## src/rtl/sign_mag_bin2bcd_8b_if.sv

```systemverilog
// Handshake and result bundle between the sign-magnitude BCD converter and its user.
// The master drives start/sm_in; the slave (the converter) drives status and the result digits.
interface sign_mag_bin2bcd_8b_if #(
    parameter int unsigned MAG_W = 7
);
    logic             start;
    logic [MAG_W:0]   sm_in;
    logic             ready;
    logic             done_tick;
    logic             sign;
    logic [3:0]       bcd2;
    logic [3:0]       bcd1;
    logic [3:0]       bcd0;

    modport master (
        output start,
        output sm_in,
        input  ready,
        input  done_tick,
        input  sign,
        input  bcd2,
        input  bcd1,
        input  bcd0
    );

    modport slave (
        input  start,
        input  sm_in,
        output ready,
        output done_tick,
        output sign,
        output bcd2,
        output bcd1,
        output bcd0
    );
endinterface

```

## src/rtl/sign_mag_bin2bcd_8b.sv

```systemverilog
// Sign-magnitude to sign + 3-digit BCD converter using double dabble, one magnitude bit per clock.
// Result registers update only on the final shift, so the display never sees partial digits.
module sign_mag_bin2bcd_8b #(
    parameter int unsigned MAG_W             = 7,
    parameter int unsigned SUPPRESS_NEG_ZERO = 1
) (
    input  logic                  clk,
    input  logic                  rst,
    sign_mag_bin2bcd_8b_if.slave  bus
);
    localparam int unsigned CNT_W = $clog2(MAG_W + 1);

    typedef enum logic [1:0] {
        IDLE = 2'd0,
        OP   = 2'd1,
        DONE = 2'd2
    } state_t;

    state_t             state_q, state_d;
    logic [MAG_W-1:0]   mag_q,   mag_d;
    logic [11:0]        acc_q,   acc_d;
    logic [11:0]        acc_adj;
    logic [CNT_W-1:0]   cnt_q,   cnt_d;
    logic               neg_q,   neg_d;
    logic               zero_q,  zero_d;
    logic               sign_q,  sign_d;
    logic [11:0]        bcd_q,   bcd_d;

    always_comb begin
        acc_adj = acc_q;
        for (int unsigned i = 0; i < 3; i++) begin
            if (acc_q[4*i +: 4] >= 4'd5) begin
                acc_adj[4*i +: 4] = acc_q[4*i +: 4] + 4'd3;
            end
        end
    end

    always_comb begin
        state_d = state_q;
        mag_d   = mag_q;
        acc_d   = acc_q;
        cnt_d   = cnt_q;
        neg_d   = neg_q;
        zero_d  = zero_q;
        sign_d  = sign_q;
        bcd_d   = bcd_q;

        unique case (state_q)
            IDLE: begin
                if (bus.start) begin
                    mag_d   = bus.sm_in[MAG_W-1:0];
                    neg_d   = bus.sm_in[MAG_W];
                    zero_d  = (bus.sm_in[MAG_W-1:0] == '0);
                    acc_d   = '0;
                    cnt_d   = CNT_W'(MAG_W);
                    state_d = OP;
                end
            end
            OP: begin
                // Truncation drops a bit that is always zero: values stay below 1000.
                acc_d = 12'({acc_adj, mag_q[MAG_W-1]});
                mag_d = mag_q << 1;
                cnt_d = cnt_q - CNT_W'(1);
                if (cnt_q == CNT_W'(1)) begin
                    state_d = DONE;
                    bcd_d   = acc_d;
                    sign_d  = ((SUPPRESS_NEG_ZERO != 0) && zero_q) ? 1'b0 : neg_q;
                end
            end
            DONE: begin
                state_d = IDLE;
            end
            default: begin
                state_d = IDLE;
            end
        endcase
    end

    always_ff @(posedge clk or posedge rst) begin
        if (rst) begin
            state_q <= IDLE;
            mag_q   <= '0;
            acc_q   <= '0;
            cnt_q   <= '0;
            neg_q   <= 1'b0;
            zero_q  <= 1'b0;
            sign_q  <= 1'b0;
            bcd_q   <= '0;
        end else begin
            state_q <= state_d;
            mag_q   <= mag_d;
            acc_q   <= acc_d;
            cnt_q   <= cnt_d;
            neg_q   <= neg_d;
            zero_q  <= zero_d;
            sign_q  <= sign_d;
            bcd_q   <= bcd_d;
        end
    end

    assign bus.ready     = (state_q == IDLE);
    assign bus.done_tick = (state_q == DONE);
    assign bus.sign      = sign_q;
    assign bus.bcd2      = bcd_q[11:8];
    assign bus.bcd1      = bcd_q[7:4];
    assign bus.bcd0      = bcd_q[3:0];
endmodule

```

## src/flat_wrapper.sv

```systemverilog
// flat-port wrapper written by rule: the top's interface ports become plain ports
module sign_mag_bin2bcd_8b_flat 
#(
    parameter int unsigned MAG_W             = 7,
    parameter int unsigned SUPPRESS_NEG_ZERO = 1
)
  (clk, rst, bus_start, bus_sm_in, bus_ready, bus_done_tick, bus_sign, bus_bcd2, bus_bcd1, bus_bcd0);
  sign_mag_bin2bcd_8b_if #(.MAG_W(MAG_W)) bus_i ();
  input  logic clk;
  input  logic rst;
  input wire logic [$bits(bus_i.start)-1:0] bus_start;
  input wire logic [$bits(bus_i.sm_in)-1:0] bus_sm_in;
  output wire logic [$bits(bus_i.ready)-1:0] bus_ready;
  output wire logic [$bits(bus_i.done_tick)-1:0] bus_done_tick;
  output wire logic [$bits(bus_i.sign)-1:0] bus_sign;
  output wire logic [$bits(bus_i.bcd2)-1:0] bus_bcd2;
  output wire logic [$bits(bus_i.bcd1)-1:0] bus_bcd1;
  output wire logic [$bits(bus_i.bcd0)-1:0] bus_bcd0;
  assign bus_i.start = bus_start;
  assign bus_i.sm_in = bus_sm_in;
  assign bus_ready = bus_i.ready;
  assign bus_done_tick = bus_i.done_tick;
  assign bus_sign = bus_i.sign;
  assign bus_bcd2 = bus_i.bcd2;
  assign bus_bcd1 = bus_i.bcd1;
  assign bus_bcd0 = bus_i.bcd0;
  sign_mag_bin2bcd_8b #(.MAG_W(MAG_W), .SUPPRESS_NEG_ZERO(SUPPRESS_NEG_ZERO)) u_core (.clk(clk), .rst(rst), .bus(bus_i));
endmodule
```

## config.mk

```make
export PLATFORM = asap7
export DESIGN_NAME = sign_mag_bin2bcd_8b_flat
export DESIGN_NICKNAME = d
export VERILOG_FILES = /design/src/rtl/sign_mag_bin2bcd_8b_if.sv /design/src/rtl/sign_mag_bin2bcd_8b.sv /design/src/flat_wrapper.sv
export SDC_FILE = /design/constraint.sdc
export NUM_CORES = 1
export LEC_CHECK = 0
export BUFFER_PORTS_ARGS = -buffer_cell BUFx2_ASAP7_75t_R
export CAP_MARGIN = 30
export CORE_MARGIN = 2
export CORE_UTILIZATION = 35
export CORNER = BC
export CTS_BUF_LIST = BUFx16f_ASAP7_75t_R
export DETAILED_ROUTE_END_ITERATION = 8
export PLACE_DENSITY = 0.6
export SLEW_MARGIN = 25
export SYNTH_ARGS = -nofsm -noshare
export SYNTH_HDL_FRONTEND = slang
export SYNTH_SLANG_ARGS = --single-unit
```

## constraint.sdc

```tcl
# times in ps, capacitances in fF
create_clock -name clk -period 210 [get_ports clk]
set_input_delay 10.5 -clock clk [delete_from_list [all_inputs] [get_ports clk]]
set_output_delay 10.5 -clock clk [all_outputs]
set_load 2 [all_outputs]
```

== Word level (Yosys, flattened, before mapping) ==
Cells that the tools add are included.
Storage, ports and cells
  logic and storage cells: 40
  flip-flop bits (word level): 39
  input port bits: 11
  output and inout port bits: 15
Operators by class
  add/sub/neg operators: 4
  equal/unequal tests: 5
  $lt $le $gt $ge: 3
  mux-type cells: 13
  reductions and logical operators: 7
Operators by type and width (count)
  $pmux W12 S2: 1
  $pmux W7 S2: 1
  $ge A4 B3 Y1 const B: 3
  $mux W12: 1
  $add A4 B2 Y4 const B: 2
  $mux W4: 2
  $reduce_and A2 Y1: 4
  $logic_not A7 Y1: 1
  $mux W7: 1
  $mux W3: 2
  $pmux W3 S2: 1
  $mux W2: 2
  $pmux W2 S2: 1
  $add A3 B2 Y3 const B: 1
  $eq A3 B1 Y1 const B: 1
  $sub A3 B1 Y3 const B: 1
  $eq A2 B1 Y1 const B: 1
  $eq A2 B2 Y1 const B: 1
  $logic_not A2 Y1: 1
  $ne A2 B1 Y1 const B: 1
  $ne A2 B2 Y1 const B: 1
  $reduce_bool A2 Y1: 1
  $mux W1: 1

== Longest topological paths before layout ==
Gate-level depths: netlist of the first run.
  depth in word-level cells: 3
  mapped depth: 7
  gate-level depth less buffers: 5

== Least setup slack after synthesis of the first run ==
OpenSTA, ideal clock, no wires.
  path type: reg2reg
  start point: reg u_core.state_q[1]
  end point: reg u_core.bcd_q[4]
  path buffers: 2
  period minus slack after synthesis: 172.8 ps
  data required time: 195.4 ps
  library setup time: 14.6 ps
  arrival time: 158.1 ps
  cell stages (with the launch flop): 8
  path slack: 37.2 ps
  cells stage by stage: DFFASRHQNx1 -> BUFx6f -> INVx2 -> OR5x2 -> INVx4 -> BUFx12f -> AND2x4 -> AO21x2
On the way
  word-level cells in the longest chain between the ends: 2
Ends and longest elaborated chain
  start: declaration: RTL line sign_mag_bin2bcd_8b.sv:19  | state_t state_q, state_d;
  start signal: assignment: RTL line sign_mag_bin2bcd_8b.sv:90  | state_q <= state_d;
  $eq A2 B1 Y1: RTL line sign_mag_bin2bcd_8b.sv:48  | unique case (state_q)
  $reduce_and A2 Y1 (no line)
  end signal: assignment: RTL line sign_mag_bin2bcd_8b.sv:88  | bcd_q <= '0;
  end signal: assignment: RTL line sign_mag_bin2bcd_8b.sv:97  | bcd_q <= bcd_d;
  end: declaration: RTL line sign_mag_bin2bcd_8b.sv:27  | logic [11:0] bcd_q, bcd_d;
No other way between the ends.
A chain may end at the register's enable or synchronous reset.

== Worst setup path after layout of the first run ==
  start point: reg u_core.state_q[0]
  end point: reg u_core.zero_q
On the way
  word-level cells in the longest chain between the ends: 2
Ends and longest elaborated chain
  $logic_not A2 Y1: RTL line sign_mag_bin2bcd_8b.sv:48
  $reduce_and A2 Y1 (no line)
  end signal: assignment: RTL line sign_mag_bin2bcd_8b.sv:95  | zero_q <= zero_d;
  end: declaration: RTL line sign_mag_bin2bcd_8b.sv:25  | logic zero_q, zero_d;
No other way between the ends.

==> results.json, run 1 <==
{
  "setup_violations": 0,
  "gr-usage-all-layers_pct": 3.87,
  "p_leak_uw": 0.0171,
  "grt_max_degree": 40,
  "clk_path_buf_depth": 2,
  "cts_root_buf": "BUFx16f",
  "report.power.total_uw": 1670,
  "timing.critical_path.buf_inv": 2,
  "regArea_um2": 14.8,
  "drive_gt1_share_pct": 30.2,
  "insertion_delay_ps": 32,
  "skew_ps": 2.01,
  "p_clk_share_pct": 20.0,
  "synth.top_cell.area_share_pct": 49.4,
  "dieArea_um2": 176,
  "worst_pin_slew_ps": 104,
  "drt_wl_total_um": 547,
  "synth_area_leaders": "DFFASRHQNx1, INVx1, AOI21x1",
  "switching_share_pct": 36.1,
  "layout_min_cycle_time_ps": 181,
  "start_kind": "flip-flop",
  "max_slew_margin_pct": 67.5,
  "fmax_ghz": 5.54,
  "gp_congestion": 0.548,
  "clkTransAtPathRegs_ps": 9,
  "rows": 33,
  "post-place-cells": 329,
  "timing.rr.start": "u_core.state_q[0]",
  "drc": 0,
  "ys_types": 28,
  "hold_viol_final": 0,
  "synth_area_um2": 29.9,
  "syn2layout_area_growth_pct": 22.4,
  "synthFlopType": "DFFASRHQNx1",
  "cts_made_buffers": 5,
  "end_kind": "flip-flop",
  "dp_hpwl_um": 406,
  "ys_ff_latch": 39,
  "cpMaxStageDelayCell": "DFFASRHQNx1",
  "rsz0062_at_grt": "false",
  "path_cells": "BUFx3 -> AND2x2 -> NAND2x1 -> OR5x1 -> BUFx2 -> OAI21x1",
  "crit_family": "simple AND/OR/NAND/NOR gates",
  "netSwitchingPower_uw": 604,
  "portBuffers": 25,
  "core_area_um2": 81.8,
  "holdPathStages": 2,
  "min_path_type": "in2reg",
  "ir_drop_v": 0.00911,
  "synth_seq_area_share_pct": 49.4,
  "synthCells": 207,
  "diodes": 0,
  "die_height_um": 13.3,
  "powerDensity_nw_per_um2": 45600,
  "syn_area_per_cell_um2": 0.145,
  "vias": 1984,
  "wl_per_cell_um": 1.60,
  "final_nets": 285,
  "start_util_pct": 36.6,
  "path_max_fanout": 12,
  "cts-htree-levels": 2,
  "finalNonFillerCells": 341,
  "required_ps": 226,
  "arrival_ps": 197,
  "die_w_um": 13.3,
  "reg2reg_slack_ps": 29,
  "yosysMostFrequentCell": "DFFASRHQNx1",
  "rr_worst_depth": 6,
  "grt-ovfl-total": 0,
  "finalMaxSlewViolations": 0,
  "status": "finished, final reports clean",
  "drtIter0Drc": 64,
  "fin_setup_tns_ps": 0,
  "cp_slowest_stage_delay_ps": 49,
  "hold_end": "u_core.mag_q[0]",
  "power_frac_seq_pct": 35.2,
  "grt_pass1_wl_um": 898,
  "crit_start": "u_core.state_q[0]",
  "cts_tree": "done",
  "multiInputGateArea_um2": 12.3,
  "async_flop_share_pct": 100,
  "maxCapViolations": 0,
  "worst_r2r_endpoint": "u_core.zero_q",
  "hold_path_startpoint": "bus_start",
  "drtPass1Iterations": 4,
  "final_antenna_net_count": 0,
  "synth_area_leader_cell": "DFFASRHQNx1",
  "synthTopCellsByCount": "DFFASRHQNx1, INVx1, NAND2x1",
  "yosysWarningCount": 1,
  "period_share_pct": 86.0,
  "nFillCells": 441,
  "cts_sinks": 39,
  "internal-power_uw": 1070,
  "via_per_inst": 5.82,
  "crit_type": "reg2reg",
  "grt_pass1_vias": 1875,
  "ios": 26,
  "comb_power_share_pct": 44.8
}
-- area by class of cell --
type	instances	area share (%)
flip-flops and latches	39	40.3
multi-input cells	118	33.4
repair buffers	34	6.96
well taps	66	5.25
tie cells	39	4.65
inverters	37	4.57
clock buffers	5	4.37
clock inverters	3	0.437
-- registers in the layout (all words and copies together) (netlist names) --
name,flops
u_core.acc_q,12
u_core.bus.sign,1
u_core.neg_q,1
u_core.zero_q,1
u_core.state_q,2
u_core.mag_q,7
u_core.bcd_q,12
u_core.cnt_q,3
-- placed cells by master (no fill, tap or decap), drive strengths merged --
| cell | n |
|---|---|
| TIEHI | 39 |
| AND2 | 9 |
| NAND3 | 1 |
| OA21 | 13 |
| OAI22 | 3 |
| AND3 | 4 |
| OR2 | 1 |
| INV | 40 |
| XNOR2 | 2 |
| AO21 | 16 |
| NAND2 | 15 |
| DFFASRHQN | 39 |
| OR4 | 4 |
| AO32 | 9 |
| AOI21 | 12 |
| OR5 | 2 |
| BUF | 39 |
| OA211 | 12 |
| OAI21 | 4 |
| OR3 | 11 |
-- power groups by stage --
stage | Clock [µW] | Combinational [µW] | Sequential [µW]
after floorplan | 0 | 682 | 559
after global placement | 0 | 752 | 592
after detailed placement | 0 | 754 | 593
after CTS | 339 | 757 | 589
after global routing | 347 | 792 | 598
final | 334 | 750 | 588
-- cells by family (layout without fill, tap and decap cells) --
family | count (synthesis) | in the layout | synth area share (%)
simple gates | 47 | 47 | 14.8
xor+xnor | 2 | 2 | 1.07
other cells | 1 | 39 | 0.146
compound gates | 69 | 69 | 25.1
flops | 39 | 39 | 49.4
buf+inv | 49 | 79 | 9.54
-- worst max-delay path by stage --
stage / endpoint / slack [ps] / cells past startpoint
after floorplan: u_core.bcd_q[4] / 37 / 7
final: u_core.zero_q / 29 / 6
after detailed placement: u_core.bcd_q[2] / 32 / 5
after CTS: u_core.bcd_q[2] / 30 / 5
after global routing: u_core.bcd_q[2] / 24 / 5
after global placement: u_core.bcd_q[2] / 35 / 5
-- repair_timing --
item                      4_1_cts  5_1_grt
gates resized for setup         0        0
hold buffers                    4        0
setup buffers                   0        0
hold endpoints to repair        3        0
-- metrics by stage --
step	util, %	instance area (µm²)	setup slack [ps]	hold slack, ps
final	44.8	36.7	29.5	1.81
after global routing	44.8	36.7	23.9	1.09
after CTS	44.8	36.7	29.8	1.67
after detailed placement	42.3	34.6	32.3	27.1
after global placement	42.3	34.6	35.3	27.1
after floorplan	-	31.6	37.2	15.1
-- layer usage --
layer	routed length [µm]	vias up	global-route usage, %
M5	10	0	1.12
M3	267	85	7.57
M6	0	0	0
M7	0	-	0
M1	-	797	-
M4	44	14	1.85
M2	224	1088	8.37
No activity file was read; power rests on OpenSTA's default activity.
==> run 2, diff against run 1 <==
--- a/config.mk
+++ b/config.mk
@@ -5,7 +5,7 @@
 export SDC_FILE = /design/constraint.sdc
 export NUM_CORES = 1
 export LEC_CHECK = 0
-export BUFFER_PORTS_ARGS = -buffer_cell BUFx2_ASAP7_75t_R
+export BUFFER_PORTS_ARGS = -buffer_cell BUFx4_ASAP7_75t_R
 export CAP_MARGIN = 30
 export CORE_MARGIN = 2
 export CORE_UTILIZATION = 35
==> run 2 against run 1 <==
  * Clock skew is 0.19 ps lower
  * Cell count decreased by 1.2%
  * Routed wire length increased by 4.0%
  * Setup slack improved by 1.7 ps
  * Clock power fell by 2%
  * Register-to-register slack better by 2 ps
  * Sequential cell count unchanged
  * Critical endpoint is now u_core.bcd_q[2]
  * Largest cell class unchanged
  * Highest routed layer unchanged
==> results.json, run 2 (same netlist as run 1, synthesis figures left out) <==
{
  "status": "finished, final reports clean",
  "dp_hpwl_um": 415,
  "insertion_delay_ps": 31,
  "drive_gt1_share_pct": 29.2,
  "via_per_inst": 6.06,
  "final_core_util_pct": 45.4,
  "reg_top3": "u_core.acc_q x12, u_core.bcd_q x12, u_core.mag_q x7",
  "wl_m3_um": 280,
  "cts_hold_buffers": 2,
  "gr-usage-all-layers_pct": 3.95,
  "layout_min_cycle_time_ps": 179,
  "rsz0062_at_grt": "false",
  "grt_pass1_vias": 1872,
  "diodes": 0,
  "start_util_pct": 36.6,
  "p_leak_uw": 0.0178,
  "vias": 2043,
  "cts_sinks": 39,
  "dieArea_um2": 176,
  "ios": 26,
  "hold_path_startpoint": "bus_sm_in[5]",
  "arrival_ps": 196,
  "gp_congestion": 0.549,
  "post_cts_resized": 0,
  "grt-ovfl-total": 0,
  "finalMaxSlewViolations": 0,
  "hold_end": "u_core.zero_q",
  "final_antenna_net_count": 0,
  "rows": 33,
  "die_height_um": 13.3,
  "skew_ps": 1.82,
  "wl_m2_um": 233,
  "final_nets": 283,
  "drc": 0,
  "finalNonFillerCells": 337,
  "reg2reg_slack_ps": 31,
  "drt_wl_total_um": 569,
  "cts_root_buf": "BUFx16f",
  "max_slew_margin_pct": 68.3,
  "maxCapViolations": 0,
  "portBuffers": 25,
  "setup_violations": 0,
  "min_path_type": "in2reg",
  "core_area_um2": 81.8,
  "hold_viol_final": 0,
  "path_cells": "INVx2 -> OR5x2 -> BUFx3 -> NAND2x1 -> OA21x2",
  "cpMaxStageDelayCell": "OR5x2",
  "drtIter0Drc": 72,
  "rr_worst_depth": 5,
  "wl_per_cell_um": 1.69,
  "holdPathStages": 3,
  "start_kind": "flip-flop",
  "grt_pass1_wl_um": 921,
  "cts_setup_buffers": 0,
  "period_share_pct": 85.2,
  "fmax_ghz": 5.59,
  "worst_pin_slew_ps": 101,
  "drtPass1Iterations": 2,
  "die_w_um": 13.3,
  "route.m4.wl_um": 45,
  "required_ps": 227,
  "whs_ps": 3.18,
  "crit_type": "reg2reg",
  "fin_setup_tns_ps": 0,
  "clk_path_buf_depth": 2,
  "timing.rr.start": "u_core.state_q[1]",
  "cts-htree-levels": 2,
  "end_kind": "flip-flop",
  "cts_tree": "done",
  "post-place-cells": 329,
  "nFillCells": 421,
  "cts_made_buffers": 5,
  "ir_drop_v": 0.00844,
  "powerDensity_nw_per_um2": 45900,
  "final_cell_mix": "DFFASRHQNx1, TIEHIx1, INVx1",
  "cp_slowest_stage_delay_ps": 46,
  "path_max_fanout": 13,
  "worst_r2r_endpoint": "u_core.bcd_q[2]",
  "grt_max_degree": 40,
  "syn2layout_area_growth_pct": 24.0,
  "clkTransAtPathRegs_ps": 8
}
[run 2: cell count changes in the layout (fill, tap and decap cells not counted)]
cell   delta
BUFx4    +25
INVx2     -2
BUFx2    -27
[run 2: layer usage]
layer | vias to the layer above | share of wire (%) | GRT usage (%)
M6 | 0 | 0 | 0
M2 | 1141 | 41 | 8.69
M1 | 791 | - | -
M3 | 97 | 49 | 7.96
M7 | - | 0 | 0
M5 | 0 | 1.6 | 0.935
M4 | 14 | 7.9 | 1.63
[run 2: worst max path at each step]
| stage | start | endpoint | slack [ps] |
|---|---|---|---|
| final | u_core.state_q[1] | u_core.bcd_q[2] | 31 |
| after detailed placement | u_core.state_q[1] | u_core.bcd_q[2] | 34 |
| after floorplan | u_core.state_q[1] | u_core.bcd_q[4] | 37 |
| after CTS | u_core.state_q[1] | u_core.bcd_q[2] | 31 |
| after global routing | u_core.state_q[1] | u_core.bcd_q[6] | 26 |
| after global placement | u_core.state_q[1] | u_core.bcd_q[2] | 35 |
[run 2: power by group]
part / switching (µW) / internal [µW] / total [µW] / leakage [µW]
Clock: 109 / 217 / 327 / 0.00165
Combinational: 364 / 425 / 789 / 0.0116
Sequential: 131 / 459 / 590 / 0.00447
[run 2: through the flow]
step           setup WS (ps)  cell area, µm²  total power (µW)
2_1_floorplan           37.2            31.6              1240
3_3_place_gp            35.4            35.3              1380
3_5_place_dp            34.2            35.3              1390
4_1_cts                 31.3            37.1              1720
5_1_grt                 26.3            37.1              1770
6_report                31.1            37.1              1710
[run 2: area by class of cell]
type                       instances  area [µm²]  area share (%)
inverter                          37        1.68            4.52
sequential                        39        14.8            39.8
multi-input combinational        118        12.3            33.0
clock inverter                     1      0.0437           0.118
timing repair buffer              32        3.13            8.44
clock buffer                       5        1.60            4.32
tie                               39        1.71            4.59
tap                               66        1.92            5.18
[run 2: worst max-delay path, delay by kind of cell, from the launching register on]
kind,cells,cell delay [ps]
DFF,1,44
AOI/OAI and AO/OA,1,16
buffers and inverters,2,42
and+or+nand+nor,2,58
==> run 3, diff against run 2 <==
--- a/config.mk
+++ b/config.mk
@@ -13,6 +13,7 @@
 export CTS_BUF_LIST = BUFx16f_ASAP7_75t_R
 export DETAILED_ROUTE_END_ITERATION = 8
 export PLACE_DENSITY = 0.6
+export REMOVE_ABC_BUFFERS = 1
 export SLEW_MARGIN = 25
 export SYNTH_ARGS = -nofsm -noshare
 export SYNTH_HDL_FRONTEND = slang
==> run 3 against run 2 <==
  * Sequential power about the same
  * Combinational power hardly changed
  * Die area stayed put
  * Global-route usage grew 0.14 points
  * Count of clock-buffer cells in the layout unchanged
  * Clock skew up 0.24 ps
  * First-iteration DRC count is 26% higher
  * Hold slack got worse by 1.0 ps
  * Fmax is 0.18% lower
  * Highest routed layer unchanged
==> results.json, run 3 (same netlist as run 1, synthesis figures left out) <==
{
  "drtIter0Drc": 91,
  "end_kind": "flip-flop",
  "final_antenna_net_count": 0,
  "worst_pin_slew_ps": 119,
  "final_cell_mix": "DFFASRHQNx1, TIEHIx1, INVx1",
  "clkTransAtPathRegs_ps": 8,
  "die_height_um": 13.3,
  "drc": 0,
  "final_core_util_pct": 45.6,
  "cts_root_buf": "BUFx16f",
  "report.power.total_uw": 1720,
  "diodes": 0,
  "cts_setup_buffers": 0,
  "ir_drop_v": 0.00853,
  "grt-ovfl-total": 0,
  "syn2layout_area_growth_pct": 24.6,
  "insertion_delay_ps": 32,
  "start_util_pct": 36.6,
  "crit_type": "reg2reg",
  "min_path_type": "in2reg",
  "ios": 26,
  "cts_tree": "done",
  "rsz0062_at_grt": "false",
  "portBuffers": 25,
  "status": "finished, final reports clean",
  "maxCapViolations": 0,
  "reg_top3": "u_core.acc_q x12, u_core.bcd_q x12, u_core.mag_q x7",
  "final_nets": 283,
  "path_max_fanout": 13,
  "dieArea_um2": 176,
  "dp_hpwl_um": 418,
  "drt_wl_total_um": 576,
  "gp_congestion": 0.529,
  "required_ps": 228,
  "vias": 2058,
  "cts_sinks": 39,
  "grt_pass1_wl_um": 950,
  "core_area_um2": 81.8,
  "cts-htree-levels": 2,
  "p_leak_uw": 0.0179,
  "setup_violations": 0,
  "max_slew_margin_pct": 62.9,
  "fmax_ghz": 5.58,
  "whs_ps": 2.17,
  "grt_pass1_vias": 1934,
  "nFillCells": 443,
  "fin_setup_tns_ps": 0,
  "clk_path_buf_depth": 2,
  "layout_min_cycle_time_ps": 179,
  "start_kind": "flip-flop",
  "powerDensity_nw_per_um2": 46000,
  "finalMaxSlewViolations": 0,
  "wl_per_cell_um": 1.70,
  "die_w_um": 13.3,
  "fin_area_um2": 37.3,
  "cts_made_buffers": 5,
  "period_share_pct": 85.3,
  "gr-usage-all-layers_pct": 4.09,
  "drive_gt1_share_pct": 30.0,
  "via_per_inst": 6.07,
  "rows": 33,
  "place_area_um2": 35.4,
  "arrival_ps": 197,
  "grt_max_degree": 23,
  "hold_viol_final": 0,
  "drtPass1Iterations": 2,
  "skew_ps": 2.06
}
run 3: metal layers:
metal	wire, µm	GRT usage, %	vias to the layer above
M7	0	0	-
M6	0	0	0
M5	12	1.21	0
M4	48	2.09	16
M3	283	7.89	80
M2	231	8.82	1169
M1	-	-	793
run 3: through the flow:
stage          cells  worst slack [ps]
6_report         339              30.8
3_3_place_gp     329              34.3
3_5_place_dp     329              33.1
5_1_grt          339              26.1
2_1_floorplan    233             -8.52
4_1_cts          339              30.3
run 3: worst max-delay path, stage by stage, from the launching register on:
cell         delay, ps
DFFASRHQNx1         44
INVx2               17
OR5x2               46
BUFx3               26
NAND2x1             11
OA21x2              16
run 3: path summary, 6_finish.rpt:
| kind | start | endpoint | slack [ps] | cells after the start |
|---|---|---|---|---|
| max | u_core.state_q[1] | u_core.bcd_q[10] | 31 | 5 |
| max in group asynchronous | rst | u_core.bcd_q[8] | 137 | 3 |
| min reg2reg | u_core.bcd_q[9] | u_core.bcd_q[9] | 39 | 1 |
| min in group asynchronous | rst | u_core.mag_q[6] | 10 | 2 |
| max reg2reg | u_core.state_q[1] | u_core.bcd_q[10] | 31 | 5 |
| min | bus_sm_in[5] | u_core.zero_q | 2 | 3 |
run 3: what timing repair did:
| item | 4_1_cts | 5_1_grt |
|---|---|---|
| endpoints found under the hold margin | 2 | 0 |
| resized for setup | 0 | 0 |
| hold buffers | 2 | 0 |
run 3: power by group:
group / internal [µW] / total [µW] / leakage (µW) / switching, µW
Sequential: 459 / 588 / 0.00447 / 129
Clock: 221 / 341 / 0.00173 / 120
Combinational: 426 / 788 / 0.0117 / 362
Total: 1110 / 1720 / 0.0179 / 611
run 3: layout make-up:
class	count	area, µm²	share of cell area [%]
clock inverters	3	0.175	0.469
multi-input cells	118	12.3	32.9
tie cells	39	1.71	4.57
flip-flops and latches	39	14.8	39.6
well taps	66	1.92	5.16
inverters	37	1.68	4.49
repair buffers	32	3.19	8.55
clock buffers	5	1.60	4.30
